--- src/rtl/load_store_unit_if.sv ---
// Request/response and word-memory bus shared by the load/store unit and its requester.
// The slave modport is the unit's view; the master modport is the execute stage / memory side.
interface load_store_unit_if;
   logic        req_valid;
   logic        req_ready;
   logic        req_write;
   logic [1:0]  req_size;
   logic        req_signed;
   logic [31:0] req_addr;
   logic [31:0] req_wdata;
   logic        resp_valid;
   logic        resp_error;
   logic [31:0] resp_rdata;
   logic [31:0] address;
   logic [31:0] writeData;
   logic        memoryWrite;
   logic        memoryRead;
   logic [31:0] readData;

   modport slave (
      input  req_valid, req_write, req_size, req_signed, req_addr, req_wdata, readData,
      output req_ready, resp_valid, resp_error, resp_rdata,
      output address, writeData, memoryWrite, memoryRead
   );

   modport master (
      output req_valid, req_write, req_size, req_signed, req_addr, req_wdata, readData,
      input  req_ready, resp_valid, resp_error, resp_rdata,
      input  address, writeData, memoryWrite, memoryRead
   );
endinterface

--- src/rtl/load_store_unit.sv ---
// Serialised byte/half/word load-store unit in front of a big-endian word-only memory.
// Define LSU_PERF_CNT_EN to add saturating load_count/store_count outputs.
module load_store_unit #(
   parameter int MEM_BYTES = 64
) (
   input  logic                 clk,
   input  logic                 reset_n,
   load_store_unit_if.slave     bus
`ifdef LSU_PERF_CNT_EN
   ,
   output logic [15:0]          load_count,
   output logic [15:0]          store_count
`endif
);

   typedef enum logic [2:0] {
      IDLE,
      READ,
      CAPTURE,
      WRITE,
      RESP
   } state_e;

   state_e      state_q, state_d;
   logic        write_q, write_d;
   logic [1:0]  size_q, size_d;
   logic        signed_q, signed_d;
   logic [31:0] addr_q, addr_d;
   logic [31:0] wdata_q, wdata_d;
   logic [31:0] rdata_q, rdata_d;
   logic        error_q, error_d;

   logic        req_misaligned;
   logic        req_out_of_range;
   logic        req_bad;
   logic [4:0]  lane_base;
   logic [7:0]  load_byte;
   logic [15:0] load_half;
   logic [31:0] load_value;
   logic [31:0] merged_word;

   // Request checks look only at the live request; they matter only on the accept edge.
   always_comb begin
      req_misaligned   = ((bus.req_size == 2'b01) && bus.req_addr[0]) ||
                         ((bus.req_size == 2'b10) && (bus.req_addr[1:0] != 2'b00));
      req_out_of_range = ({1'b0, bus.req_addr[31:2], 2'b11} >= 33'(MEM_BYTES));
      req_bad          = req_misaligned || req_out_of_range || (bus.req_size == 2'b11);
   end

   // Big-endian: byte offset k lives at bit 8*(3-k), i.e. {~k, 3'b000}.
   always_comb begin
      lane_base   = {~addr_q[1:0], 3'b000};
      load_byte   = bus.readData[lane_base +: 8];
      load_half   = addr_q[1] ? bus.readData[15:0] : bus.readData[31:16];
      load_value  = bus.readData;
      merged_word = bus.readData;
      case (size_q)
         2'b00: begin
            load_value = signed_q ? {{24{load_byte[7]}}, load_byte} : {24'd0, load_byte};
            merged_word[lane_base +: 8] = wdata_q[7:0];
         end
         2'b01: begin
            load_value = signed_q ? {{16{load_half[15]}}, load_half} : {16'd0, load_half};
            if (addr_q[1]) begin
               merged_word[15:0] = wdata_q[15:0];
            end else begin
               merged_word[31:16] = wdata_q[15:0];
            end
         end
         default: begin
            load_value  = bus.readData;
            merged_word = wdata_q;
         end
      endcase
   end

   always_comb begin
      state_d  = state_q;
      write_d  = write_q;
      size_d   = size_q;
      signed_d = signed_q;
      addr_d   = addr_q;
      wdata_d  = wdata_q;
      rdata_d  = rdata_q;
      error_d  = error_q;
      case (state_q)
         IDLE: begin
            if (bus.req_valid) begin
               write_d  = bus.req_write;
               size_d   = bus.req_size;
               signed_d = bus.req_signed;
               addr_d   = bus.req_addr;
               wdata_d  = bus.req_wdata;
               rdata_d  = 32'd0;
               error_d  = req_bad;
               if (req_bad) begin
                  state_d = RESP;
               end else if (bus.req_write && (bus.req_size == 2'b10)) begin
                  state_d = WRITE;
               end else begin
                  state_d = READ;
               end
            end
         end
         READ: begin
            state_d = CAPTURE;
         end
         // wdata_q becomes the merged word so WRITE always drives a complete word.
         CAPTURE: begin
            if (write_q) begin
               wdata_d = merged_word;
               state_d = WRITE;
            end else begin
               rdata_d = load_value;
               state_d = RESP;
            end
         end
         WRITE: begin
            state_d = RESP;
         end
         RESP: begin
            state_d = IDLE;
         end
         default: begin
            state_d = IDLE;
         end
      endcase
   end

   always_ff @(posedge clk or negedge reset_n) begin
      if (!reset_n) begin
         state_q  <= IDLE;
         write_q  <= 1'b0;
         size_q   <= 2'b00;
         signed_q <= 1'b0;
         addr_q   <= 32'd0;
         wdata_q  <= 32'd0;
         rdata_q  <= 32'd0;
         error_q  <= 1'b0;
      end else begin
         state_q  <= state_d;
         write_q  <= write_d;
         size_q   <= size_d;
         signed_q <= signed_d;
         addr_q   <= addr_d;
         wdata_q  <= wdata_d;
         rdata_q  <= rdata_d;
         error_q  <= error_d;
      end
   end

   // Memory strobes come only from state, so reset drops them immediately.
   assign bus.req_ready   = (state_q == IDLE);
   assign bus.resp_valid  = (state_q == RESP);
   assign bus.resp_error  = (state_q == RESP) && error_q;
   assign bus.resp_rdata  = (state_q == RESP) ? rdata_q : 32'd0;
   assign bus.memoryRead  = (state_q == READ);
   assign bus.memoryWrite = (state_q == WRITE);
   assign bus.address     = {addr_q[31:2], 2'b00};
   assign bus.writeData   = wdata_q;

`ifdef LSU_PERF_CNT_EN
   logic [15:0] load_count_q, load_count_d;
   logic [15:0] store_count_q, store_count_d;

   always_comb begin
      load_count_d  = load_count_q;
      store_count_d = store_count_q;
      if ((state_q == RESP) && !error_q) begin
         if (write_q) begin
            if (store_count_q != 16'hFFFF) begin
               store_count_d = store_count_q + 16'd1;
            end
         end else begin
            if (load_count_q != 16'hFFFF) begin
               load_count_d = load_count_q + 16'd1;
            end
         end
      end
   end

   always_ff @(posedge clk or negedge reset_n) begin
      if (!reset_n) begin
         load_count_q  <= 16'd0;
         store_count_q <= 16'd0;
      end else begin
         load_count_q  <= load_count_d;
         store_count_q <= store_count_d;
      end
   end

   assign load_count  = load_count_q;
   assign store_count = store_count_q;
`endif

endmodule

--- src/flat_wrapper.sv ---
// flat-port wrapper written by rule: the top's interface ports become plain ports
module load_store_unit_flat 
#(
   parameter int MEM_BYTES = 64
)
  (clk, reset_n, bus_req_valid, bus_req_write, bus_req_size, bus_req_signed, bus_req_addr, bus_req_wdata, bus_readData, bus_req_ready, bus_resp_valid, bus_resp_error, bus_resp_rdata, bus_address, bus_writeData, bus_memoryWrite, bus_memoryRead);
  load_store_unit_if bus_i ();
  input  logic clk;
  input  logic reset_n;
  input wire logic [$bits(bus_i.req_valid)-1:0] bus_req_valid;
  input wire logic [$bits(bus_i.req_write)-1:0] bus_req_write;
  input wire logic [$bits(bus_i.req_size)-1:0] bus_req_size;
  input wire logic [$bits(bus_i.req_signed)-1:0] bus_req_signed;
  input wire logic [$bits(bus_i.req_addr)-1:0] bus_req_addr;
  input wire logic [$bits(bus_i.req_wdata)-1:0] bus_req_wdata;
  input wire logic [$bits(bus_i.readData)-1:0] bus_readData;
  output wire logic [$bits(bus_i.req_ready)-1:0] bus_req_ready;
  output wire logic [$bits(bus_i.resp_valid)-1:0] bus_resp_valid;
  output wire logic [$bits(bus_i.resp_error)-1:0] bus_resp_error;
  output wire logic [$bits(bus_i.resp_rdata)-1:0] bus_resp_rdata;
  output wire logic [$bits(bus_i.address)-1:0] bus_address;
  output wire logic [$bits(bus_i.writeData)-1:0] bus_writeData;
  output wire logic [$bits(bus_i.memoryWrite)-1:0] bus_memoryWrite;
  output wire logic [$bits(bus_i.memoryRead)-1:0] bus_memoryRead;
  assign bus_i.req_valid = bus_req_valid;
  assign bus_i.req_write = bus_req_write;
  assign bus_i.req_size = bus_req_size;
  assign bus_i.req_signed = bus_req_signed;
  assign bus_i.req_addr = bus_req_addr;
  assign bus_i.req_wdata = bus_req_wdata;
  assign bus_i.readData = bus_readData;
  assign bus_req_ready = bus_i.req_ready;
  assign bus_resp_valid = bus_i.resp_valid;
  assign bus_resp_error = bus_i.resp_error;
  assign bus_resp_rdata = bus_i.resp_rdata;
  assign bus_address = bus_i.address;
  assign bus_writeData = bus_i.writeData;
  assign bus_memoryWrite = bus_i.memoryWrite;
  assign bus_memoryRead = bus_i.memoryRead;
  load_store_unit #(.MEM_BYTES(MEM_BYTES)) u_core (.clk(clk), .reset_n(reset_n), .bus(bus_i));
endmodule
--- config.mk ---
export PLATFORM = ihp-sg13g2
export DESIGN_NAME = load_store_unit_flat
export DESIGN_NICKNAME = d
export VERILOG_FILES = /design/src/rtl/load_store_unit_if.sv /design/src/rtl/load_store_unit.sv /design/src/flat_wrapper.sv
export SDC_FILE = /design/constraint.sdc
export NUM_CORES = 1
export LEC_CHECK = 0
export ABC_AREA = 1
export BUFFER_PORTS_ARGS = -buffer_cell sg13g2_buf_1
export CAP_MARGIN = 20
export CORE_MARGIN = 22
export CORE_UTILIZATION = 40
export DETAILED_ROUTE_END_ITERATION = 8
export GPL_TIMING_DRIVEN = 0
export PLACE_DENSITY = 0.75
export SYNTH_ARGS = -nofsm -noshare
export SYNTH_HDL_FRONTEND = slang
export SYNTH_SLANG_ARGS = --single-unit
--- constraint.sdc ---
create_clock -name clk -period 2.45 [get_ports clk]
set_input_delay 0.245 -clock clk [delete_from_list [all_inputs] [get_ports clk]]
set_output_delay 0.245 -clock clk [all_outputs]
set_load 0.01 [all_outputs]
==> results.toml, run 1 <==
[flow_run]
maxCapViolations = 0

[synthesis]
ys_seq_area_share_pct = 47.5
ys_types = 23
avgSynthCellArea_um2 = 14.3
yosys.area.top_type_share_pct = 47.5
yosys.area.top_type = "dfrbpq_1"
synth_cells = 752
synth_commonest_cells = "nand2_1, dfrbpq_1, nor2_1"
yosysWarnings = 1
synth.most_common_cell = "nand2_1"
synth-seq-cells = 104
syn_area_um2 = 10700
synth_top_flop_cell = "dfrbpq_1"
synthTopCellsByArea = "dfrbpq_1, nand2_1, a21oi_1"

[sta]
tightest_slew_ns = 0.331
max_freq_mhz = 487
slew_headroom_pct = 86.8
setup_viol = 0
hold_violations = 0
holdWs_ns = 0.127
drv_slew = 0
finalClockSkew_ns = 0.00548
grt_setup_unrepaired = "no"
period_minus_slack_ns = 2.05
min_period_over_period_pct = 83.8
drv_fanout = 1

[power]
switching_share_pct = 28.9
netSwitchingPower_mw = 2.09
intPower_mw = 5.16
power.share.clock_pct = 20.5
peakVddDrop_mv = 5.34
p_leak_nw = 890
power_frac_comb_pct = 31.2
power_frac_seq_pct = 48.2
power_density_nw_per_um2 = 541

[critical_path]
endpoint = "u_core.bus.writeData[6]"
r2r_end = "u_core.bus.writeData[6]"
path_class = "reg2reg"
crit_path_end_kind = "flop"
reg2reg_slack_ns = 0.40
rr_worst_depth = 15
critPathLaunchType = "flop"
cp_data_arrival_time_ns = 2.23
required_ns = 2.63
cp_max_fo = 8
crit_path_start = "u_core.size_q[1]"
r2r-start = "u_core.size_q[1]"

[cts]
cts_resized = 0
cts_buffers = 17
cts_tree = "built"
clock-root-buffer = "buf_8"
cts.sinks = 104
cts_setup_buffers = 0
cts_buffer_depth = 2
cts_max_level = 4
path_clk_slew_ns = 0.03
clk_latency_ns = 0.30
holdBufCountCts = 0

[grt]
grt_util_metal2_pct = 22.5
grt_pass1_vias = 6067
grt_pass1_wl_mm = 44.3
antenna_found_initial = 0
grt_usage_pct = 9.49
grt_busiest_layer = "Metal2"
grt_use_metal4_pct = 0.729
grt-ovfl-total = 0
gr-usage-metal3_pct = 15.5
grt_max_degree = 17

[floorplanning]
taps = 0
core_um2 = 26600
start_util_pct = 40.3
die_area_um2 = 43200
fp-row-count = 43
die_w_um = 208
die_h_um = 208
ioPinCount = 204

[route]
wl_mm = 30.8
drtIter0Drc = 409
vias_per_cell = 5.73
drc_errors = 0
wire_per_inst_um = 29.7
ant_nets = 0
firstDrtPassIters = 5
dr_total_vias = 5945

[hold_path]
hold_class = "in2reg"
min_path_cells = 3

[placed_design]
gp_congestion = 0.592
numPortBuffers = 201
dp_hpwl_mm = 26.2

[status]
violations = "max-fanout violations"
status = "finished with violations"

[finish]
final_net_count = 1135
final_layout_size_suffix_gt1_share_pct = 5.49
finalCoreUtilization_pct = 50.4
antenna-diode-count = 0
syn_to_final_growth_pct = 25.0
n_fill_cell = 1606
routing by layer:
| layer | wire [um] | share of wire [%] |
|---|---|---|
| Metal5 | 50 | 0.16 |
| Metal2 | 14700 | 48 |
| Metal4 | 1920 | 6.2 |
| Metal3 | 14100 | 46 |
cell usage in the layout, fill, tap and decap left out, types with 8 or more instances in the layout:
cell,netlist,routed
buf_1,52,312
nand2_1,152,152
dfrbpq_1,104,104
nor2_1,90,90
a21oi_1,85,85
inv_1,46,54
o21ai_1,49,49
nor2b_1,40,40
mux2_1,32,32
a22oi_1,25,25
buf_16,0,16
nand3_1,14,14
nor3_1,14,14
buf_2,10,10
nand2b_1,8,8
worst min-delay path by stage:
stage	start	end	slack (ns)
floorplan	u_core.addr_q[10]	u_core.addr_q[10]	0.27
global placement	u_core.addr_q[31]	u_core.addr_q[31]	0.28
detailed placement	u_core.rdata_q[10]	u_core.rdata_q[10]	0.28
CTS	bus_req_addr[18]	u_core.addr_q[18]	0.11
global route	bus_req_addr[3]	u_core.addr_q[3]	0.11
finish	bus_req_write	u_core.write_q	0.13
layout make-up:
class / count / area (um^2) / share of cell area (%)
Clock buffer: 17 / 749 / 5.58
Inverter: 51 / 290 / 2.16
Clock inverter: 8 / 43.5 / 0.325
Tie cell: 2 / 14.5 / 0.108
Sequential cell: 104 / 5090 / 38.0
Buffer: 72 / 640 / 4.77
Multi-Input combinational cell: 524 / 4700 / 35.0
Timing Repair Buffer: 260 / 1890 / 14.1
cells by family (layout without fill, tap and decap cells):
logic type / count (synthesis) / in the layout / share of synthesized area, %
flip-flops: 104 / 104 / 47.5
buffers and inverters: 123 / 408 / 8.68
multiplexers: 32 / 32 / 5.41
other: 1 / 2 / 0.0676
AO/OA/AOI/OAI: 160 / 160 / 14.0
AND/OR/NAND/NOR: 332 / 332 / 24.4
per-stage QoR:
step	total power, mW	TNS, ns	area [um^2]	worst slack (ns)	instances
finish	7.25	0	13400	0.396	1038
global route	7.62	0	13400	0.273	1038
CTS	7.29	0	13400	0.415	1038
detailed placement	5.78	0	12600	0.424	1013
global placement	5.66	-51.77	12200	-0.532	954
floorplan	4.82	0	10700	1.30	753
critical path, cell delays in order, from the launching register on:
cell and delay (ns):
dfrbpq_1 0.17, buf_4 0.08, buf_1 0.17, inv_4 0.05, nor2_1 0.04, buf_4 0.08
buf_1 0.16, nor3_2 0.13, buf_8 0.11, buf_1 0.16, nand2_2 0.13, nor2_2 0.20
buf_8 0.13, buf_1 0.19, nor2_2 0.07, a21oi_2 0.06
power groups by stage:
stage / logic (mW) / clock network (mW) / registers, mW
floorplan: 1.34 / 0 / 3.49
finish: 2.26 / 1.49 / 3.50
global route: 2.50 / 1.57 / 3.55
detailed placement: 2.27 / 0 / 3.51
global placement: 2.14 / 0 / 3.52
CTS: 2.28 / 1.51 / 3.50
state kept, by name, summed over array words and instances (netlist names):
| register | cells |
|---|---|
| u_core.bus.writeData | 32 |
| u_core.addr_q | 32 |
| u_core.state_q | 3 |
| u_core.rdata_q | 32 |
| u_core.error_q | 1 |
| u_core.signed_q | 1 |
| u_core.write_q | 1 |
| u_core.size_q | 2 |
No activity file was read; power rests on OpenSTA's default activity.
==> run 2: changes to the inputs <==
clock period = 1.9 ns   (was 2.45 ns; I/O delays follow)
==> run 2 against run 1 <==
Compared with the run above: the flow still finishes with violations (max-fanout violations); first-iteration DRC count shrank 2.4%; routed wire length grew 0.20%; flip-flop and latch count is the same; worst setup slack lost 0.26 ns; clock skew is essentially flat; critical path depth is the same; worst hold slack lost 0.055 ns; die area is the same; critical endpoint unchanged.
==> results.toml, run 2 (synthesis gave the netlist of run 1 again) <==
[status]
status = "finished with violations"
violations = "max-fanout violations"

[grt]
grt_pass1_vias = 6074
antenna_found_initial = 0
grt_usage_pct = 9.50
grt_pass1_wl_mm = 44.3
grt-ovfl-total = 0
grt_max_degree = 17

[route]
wire_per_inst_um = 29.7
drc_errors = 0
dr_total_vias = 5996
drtIter0Drc = 399
firstDrtPassIters = 4
wl_mm = 30.8
vias_per_cell = 5.77
ant_nets = 0

[finish]
final_common_cell = "buf_1"
seqCellArea_um2 = 5090
syn_to_final_growth_pct = 25.2
antenna-diode-count = 0
final_net_count = 1136
multi_input_area_um2 = 4700
finish.instance_area_um2 = 13400
n_fill_cell = 1607
layout_common_cells = "buf_1, nand2_1, dfrbpq_1, nor2_1, a21oi_1"
final_layout_size_suffix_gt1_share_pct = 5.87

[critical_path]
reg2reg_slack_ns = 0.13
critPathLaunchType = "flop"
rr_worst_depth = 15
cp_cell_sequence = "buf_4, buf_2, inv_4, nor2_1, buf_4, buf_1, nor3_2, buf_8, buf_2, nand2_2, nor2_2, buf_8, buf_2, nor2_2, a21oi_2"
crit_slowest_cell = "dfrbpq_1"
path_common_cell = "buf_2"
cp_data_arrival_time_ns = 1.95
endpoint = "u_core.bus.writeData[6]"
path_depth = 15
crit_path_end_kind = "flop"
crit_path_start = "u_core.size_q[1]"
critPathBufInv = 9
cp_max_fo = 8
r2r_end = "u_core.bus.writeData[6]"
path_class = "reg2reg"
required_ns = 2.08
cp_top_family = "buffers and inverters"
critPathMaxStageDelay_ns = 0.17
r2r-start = "u_core.size_q[1]"

[placed_design]
numPortBuffers = 201
gp_congestion = 0.592
dp_hpwl_mm = 26.2
dpl_cell_area_um2 = 12600
dp_slack_ns = -0.126

[floorplanning]
ioPinCount = 204
start_util_pct = 40.3
core_um2 = 26600
die_w_um = 208
taps = 0
die_h_um = 208
die_area_um2 = 43200
fp-row-count = 43

[cts]
path_clk_slew_ns = 0.03
cts.sinks = 104
clock-root-buffer = "buf_8"
cts_tree = "built"
cts_buffer_depth = 2
clk_latency_ns = 0.30
holdBufCountCts = 0
cts_max_level = 4
cts_buffers = 17

[power]
power_frac_seq_pct = 48.2
power_density_nw_per_um2 = 697
p_leak_nw = 889
peakVddDrop_mv = 6.86
switching_share_pct = 28.9
netSwitchingPower_mw = 2.70
power_frac_comb_pct = 31.3
power_mw = 9.37
power.share.clock_pct = 20.5
intPower_mw = 6.66

[sta]
period_minus_slack_ns = 1.77
setup_viol = 0
holdWs_ns = 0.0722
slew_headroom_pct = 86.7
max_freq_mhz = 566
grt_setup_unrepaired = "no"
hold_violations = 0
tightest_slew_ns = 0.334
finalClockSkew_ns = 0.00554
fin_ws_ns = 0.133
drv_fanout = 1
setup_tns_ns = 0
min_period_over_period_pct = 93.0
drv_slew = 0

[hold_path]
hold_class = "in2reg"

[flow_run]
maxCapViolations = 0
## run 2: cell count changes in the layout (fill, tap and decap cells not counted), sizes merged
cell  change
buf       +1
## run 2: metal layers
layer / global-route usage [%] / wire length, um
Metal2: 22.5 / 14800
Metal3: 15.6 / 14200
Metal4: 0.729 / 1870
Metal5: 0 / 46
## run 2: per-stage QoR
step / std cells / util [%]
finish: 1039 / 50.5
global route: 1039 / 50.5
CTS: 1039 / 50.5
detailed placement: 1013 / 47.5
global placement: 954 / 45.8
floorplan: 753 / -
## run 2: power groups by stage
stage                     combinational [mW]  clock (mW)  sequential [mW]
after global routing                    3.24        2.03             4.58
after detailed placement                2.93           0             4.52
after global placement                  2.76           0             4.54
after floorplan                         1.72           0             4.50
after CTS                               2.94        1.95             4.51
final                                   2.93        1.92             4.51
## run 2: repair_timing
action,in CTS,in global routing
resized for setup,1,3
setup buffers,1,0
endpoints found under the setup margin,6,20
cloned,0,0
pin swaps,1,0
## run 2: cell type report
| cell class | instances | area share (%) |
|---|---|---|
| Tie cell | 2 | 0.108 |
| Multi-Input combinational cell | 524 | 35.0 |
| Buffer | 72 | 4.77 |
| Sequential cell | 104 | 37.9 |
| Inverter | 51 | 2.16 |
| Clock buffer | 17 | 5.58 |
| Clock inverter | 8 | 0.324 |
| Timing Repair Buffer | 261 | 14.2 |
## run 2: tightest hold or removal path, delay by kind of cell
kind,cells,cell delay (ns)
buf+inv,2,0.09
compound gates,1,0.06
## run 2: worst min-delay path by stage
stage                          to  cells after the start                from  slack [ns]
3_5_place_dp   u_core.rdata_q[10]                      2  u_core.rdata_q[10]        0.28
2_1_floorplan   u_core.addr_q[10]                      2   u_core.addr_q[10]        0.27
6_report           u_core.write_q                      3       bus_req_write        0.07
5_1_grt          u_core.addr_q[3]                      2     bus_req_addr[3]        0.05
3_3_place_gp    u_core.addr_q[31]                      2   u_core.addr_q[31]        0.28
4_1_cts         u_core.addr_q[18]                      3    bus_req_addr[18]        0.06
==> run 3: changes to the inputs <==
CORE_UTILIZATION = 53   (was 40)
PLACE_DENSITY = 0.93   (was 0.75)
==> run 3 against run 2 <==
Compared with the run above: the run still ends with max-fanout violations unresolved; worst hold slack better by 0.010 ns; worst setup slack worse by 0.025 ns; count of clock-buffer cells in the layout stayed put; non-clock buffer count is 3 lower; first-iteration DRC count is 20% higher; global-route usage is 2.1 points higher; total power is 0.24% higher; sequential share of layout area is 0.082 points higher; sequential power hardly changed; clock power hardly changed; critical path depth is 1 lower; critical endpoint is now u_core.bus.writeData[7]; largest cell class unchanged; largest power group unchanged; highest routed layer unchanged.
==> results.toml, run 3 (synthesis gave the netlist of run 1 again) <==
[sta]
hold_violations = 0
drv_fanout = 1
tightest_slew_ns = 0.349
finalClockSkew_ns = 0.00447
min_period_over_period_pct = 94.3
fin_ws_ns = 0.109
setup_viol = 0
slew_headroom_pct = 86.1
grt_setup_unrepaired = "no"
period_minus_slack_ns = 1.79
max_freq_mhz = 558
setup_tns_ns = 0
drv_slew = 0

[critical_path]
r2r_end = "u_core.bus.writeData[7]"
crit_path_end_kind = "flop"
cp_cell_sequence = "buf_4, buf_1, inv_4, nor2_1, buf_4, buf_1, nor3_2, buf_8, nand2_2, nor2_2, buf_8, buf_1, nand2_2, o21ai_1"
crit_path_start = "u_core.size_q[1]"
endpoint = "u_core.bus.writeData[7]"
critPathMaxStageDelay_ns = 0.19
cp_max_fo = 8
path_common_cell = "buf_1"
path_class = "reg2reg"
critPathLaunchType = "flop"
r2r-start = "u_core.size_q[1]"
reg2reg_slack_ns = 0.11
cp_data_arrival_time_ns = 1.95
required_ns = 2.06
crit_slowest_cell = "nor2_2"
rr_worst_depth = 14

[finish]
final_layout_size_suffix_gt1_share_pct = 5.50
final_net_count = 1133
finalCoreUtilization_pct = 67.4
finish.instance_area_um2 = 13400
antenna-diode-count = 0
final_common_cell = "buf_1"
layout_common_cells = "buf_1, nand2_1, dfrbpq_1, nor2_1, a21oi_1"
syn_to_final_growth_pct = 24.9

[cts]
cts_setup_buffers = 0
clk_latency_ns = 0.29
cts_buffers = 17
cts_max_level = 4
path_clk_slew_ns = 0.03
clock-root-buffer = "buf_8"
cts_buffer_depth = 2
holdBufCountCts = 0
cts_tree = "built"
cts_resized = 0
cts.sinks = 104

[power]
peakVddDrop_mv = 22.9
p_leak_nw = 497
power_density_nw_per_um2 = 700

[hold_path]
min_path_cells = 3
hold_class = "in2reg"

[route]
dr_total_vias = 6219
drtIter0Drc = 480
drc_errors = 0
firstDrtPassIters = 5
vias_per_cell = 6.00
wire_per_inst_um = 28.6
ant_nets = 0
wl_mm = 29.6

[floorplanning]
fp-row-count = 37
ioPinCount = 204
taps = 0
die_h_um = 186
die_area_um2 = 34700
die_w_um = 186
start_util_pct = 54.0
core_um2 = 19900

[grt]
antenna_found_initial = 0
grt_pass1_vias = 6162
grt_max_degree = 17
grt-ovfl-total = 0
grt_usage_pct = 11.6
grt_pass1_wl_mm = 44.2

[placed_design]
gp_congestion = 0.599
dpl_cell_area_um2 = 12600
dp_hpwl_mm = 24.7
numPortBuffers = 201
dp_slack_ns = 0.160

[flow_run]
maxCapViolations = 0

[status]
status = "finished with violations"
violations = "max-fanout violations"
[run 3: changes by cell type in the layout (fill, tap and decap cells not counted), sizes merged]
| cell | delta |
|---|---|
| buf | -3 |
[run 3: per-layer routing]
metal | up-vias | global-route usage (%) | wire length (um)
Metal1 | 3063 | - | -
Metal4 | 12 | 0.754 | 2400
Metal2 | 2789 | 28.0 | 13500
Metal3 | 355 | 18.6 | 13700
Metal5 | - | 0.0308 | 64
[run 3: worst max-delay path, delay by kind of cell, from the launching register on]
kind	cells	cell delay, ns
buf+inv	8	0.93
simple gates	5	0.49
flops	1	0.17
compound gates	1	0.05
[run 3: metrics by stage]
step | power, mW | hold WS [ns] | std cells
global route | 9.83 | 0.0626 | 1036
detailed placement | 7.44 | 0.283 | 1011
CTS | 9.39 | 0.0685 | 1036
floorplan | 6.22 | 0.266 | 753
finish | 9.39 | 0.0826 | 1036
global placement | 7.24 | 0.276 | 954
[run 3: worst min-delay path by stage]
| stage | slack, ns | to | startpoint |
|---|---|---|---|
| 3_3_place_gp | 0.28 | u_core.addr_q[20] | u_core.addr_q[20] |
| 3_5_place_dp | 0.28 | u_core.error_q | u_core.error_q |
| 5_1_grt | 0.06 | u_core.signed_q | bus_req_signed |
| 2_1_floorplan | 0.27 | u_core.addr_q[10] | u_core.addr_q[10] |
| 6_report | 0.08 | u_core.write_q | bus_req_write |
| 4_1_cts | 0.07 | u_core.addr_q[19] | bus_req_addr[19] |
[run 3: final cells by class]
type / instances / area (um^2)
flip-flops and latches: 104 / 5090
clock buffers: 17 / 749
inverters: 51 / 290
tie cells: 2 / 14.5
multi-input cells: 524 / 4700
clock inverters: 8 / 43.5
repair buffers: 258 / 1870
plain buffers: 72 / 640
fillers: 955 / 6470
[run 3: report_power, final]
group / total (mW) / internal, mW / switching (mW)
Clock: 1.93 / 1.27 / 0.657
Sequential: 4.52 / 4.16 / 0.361
Combinational: 2.94 / 1.22 / 1.72
Total: 9.39 / 6.65 / 2.74
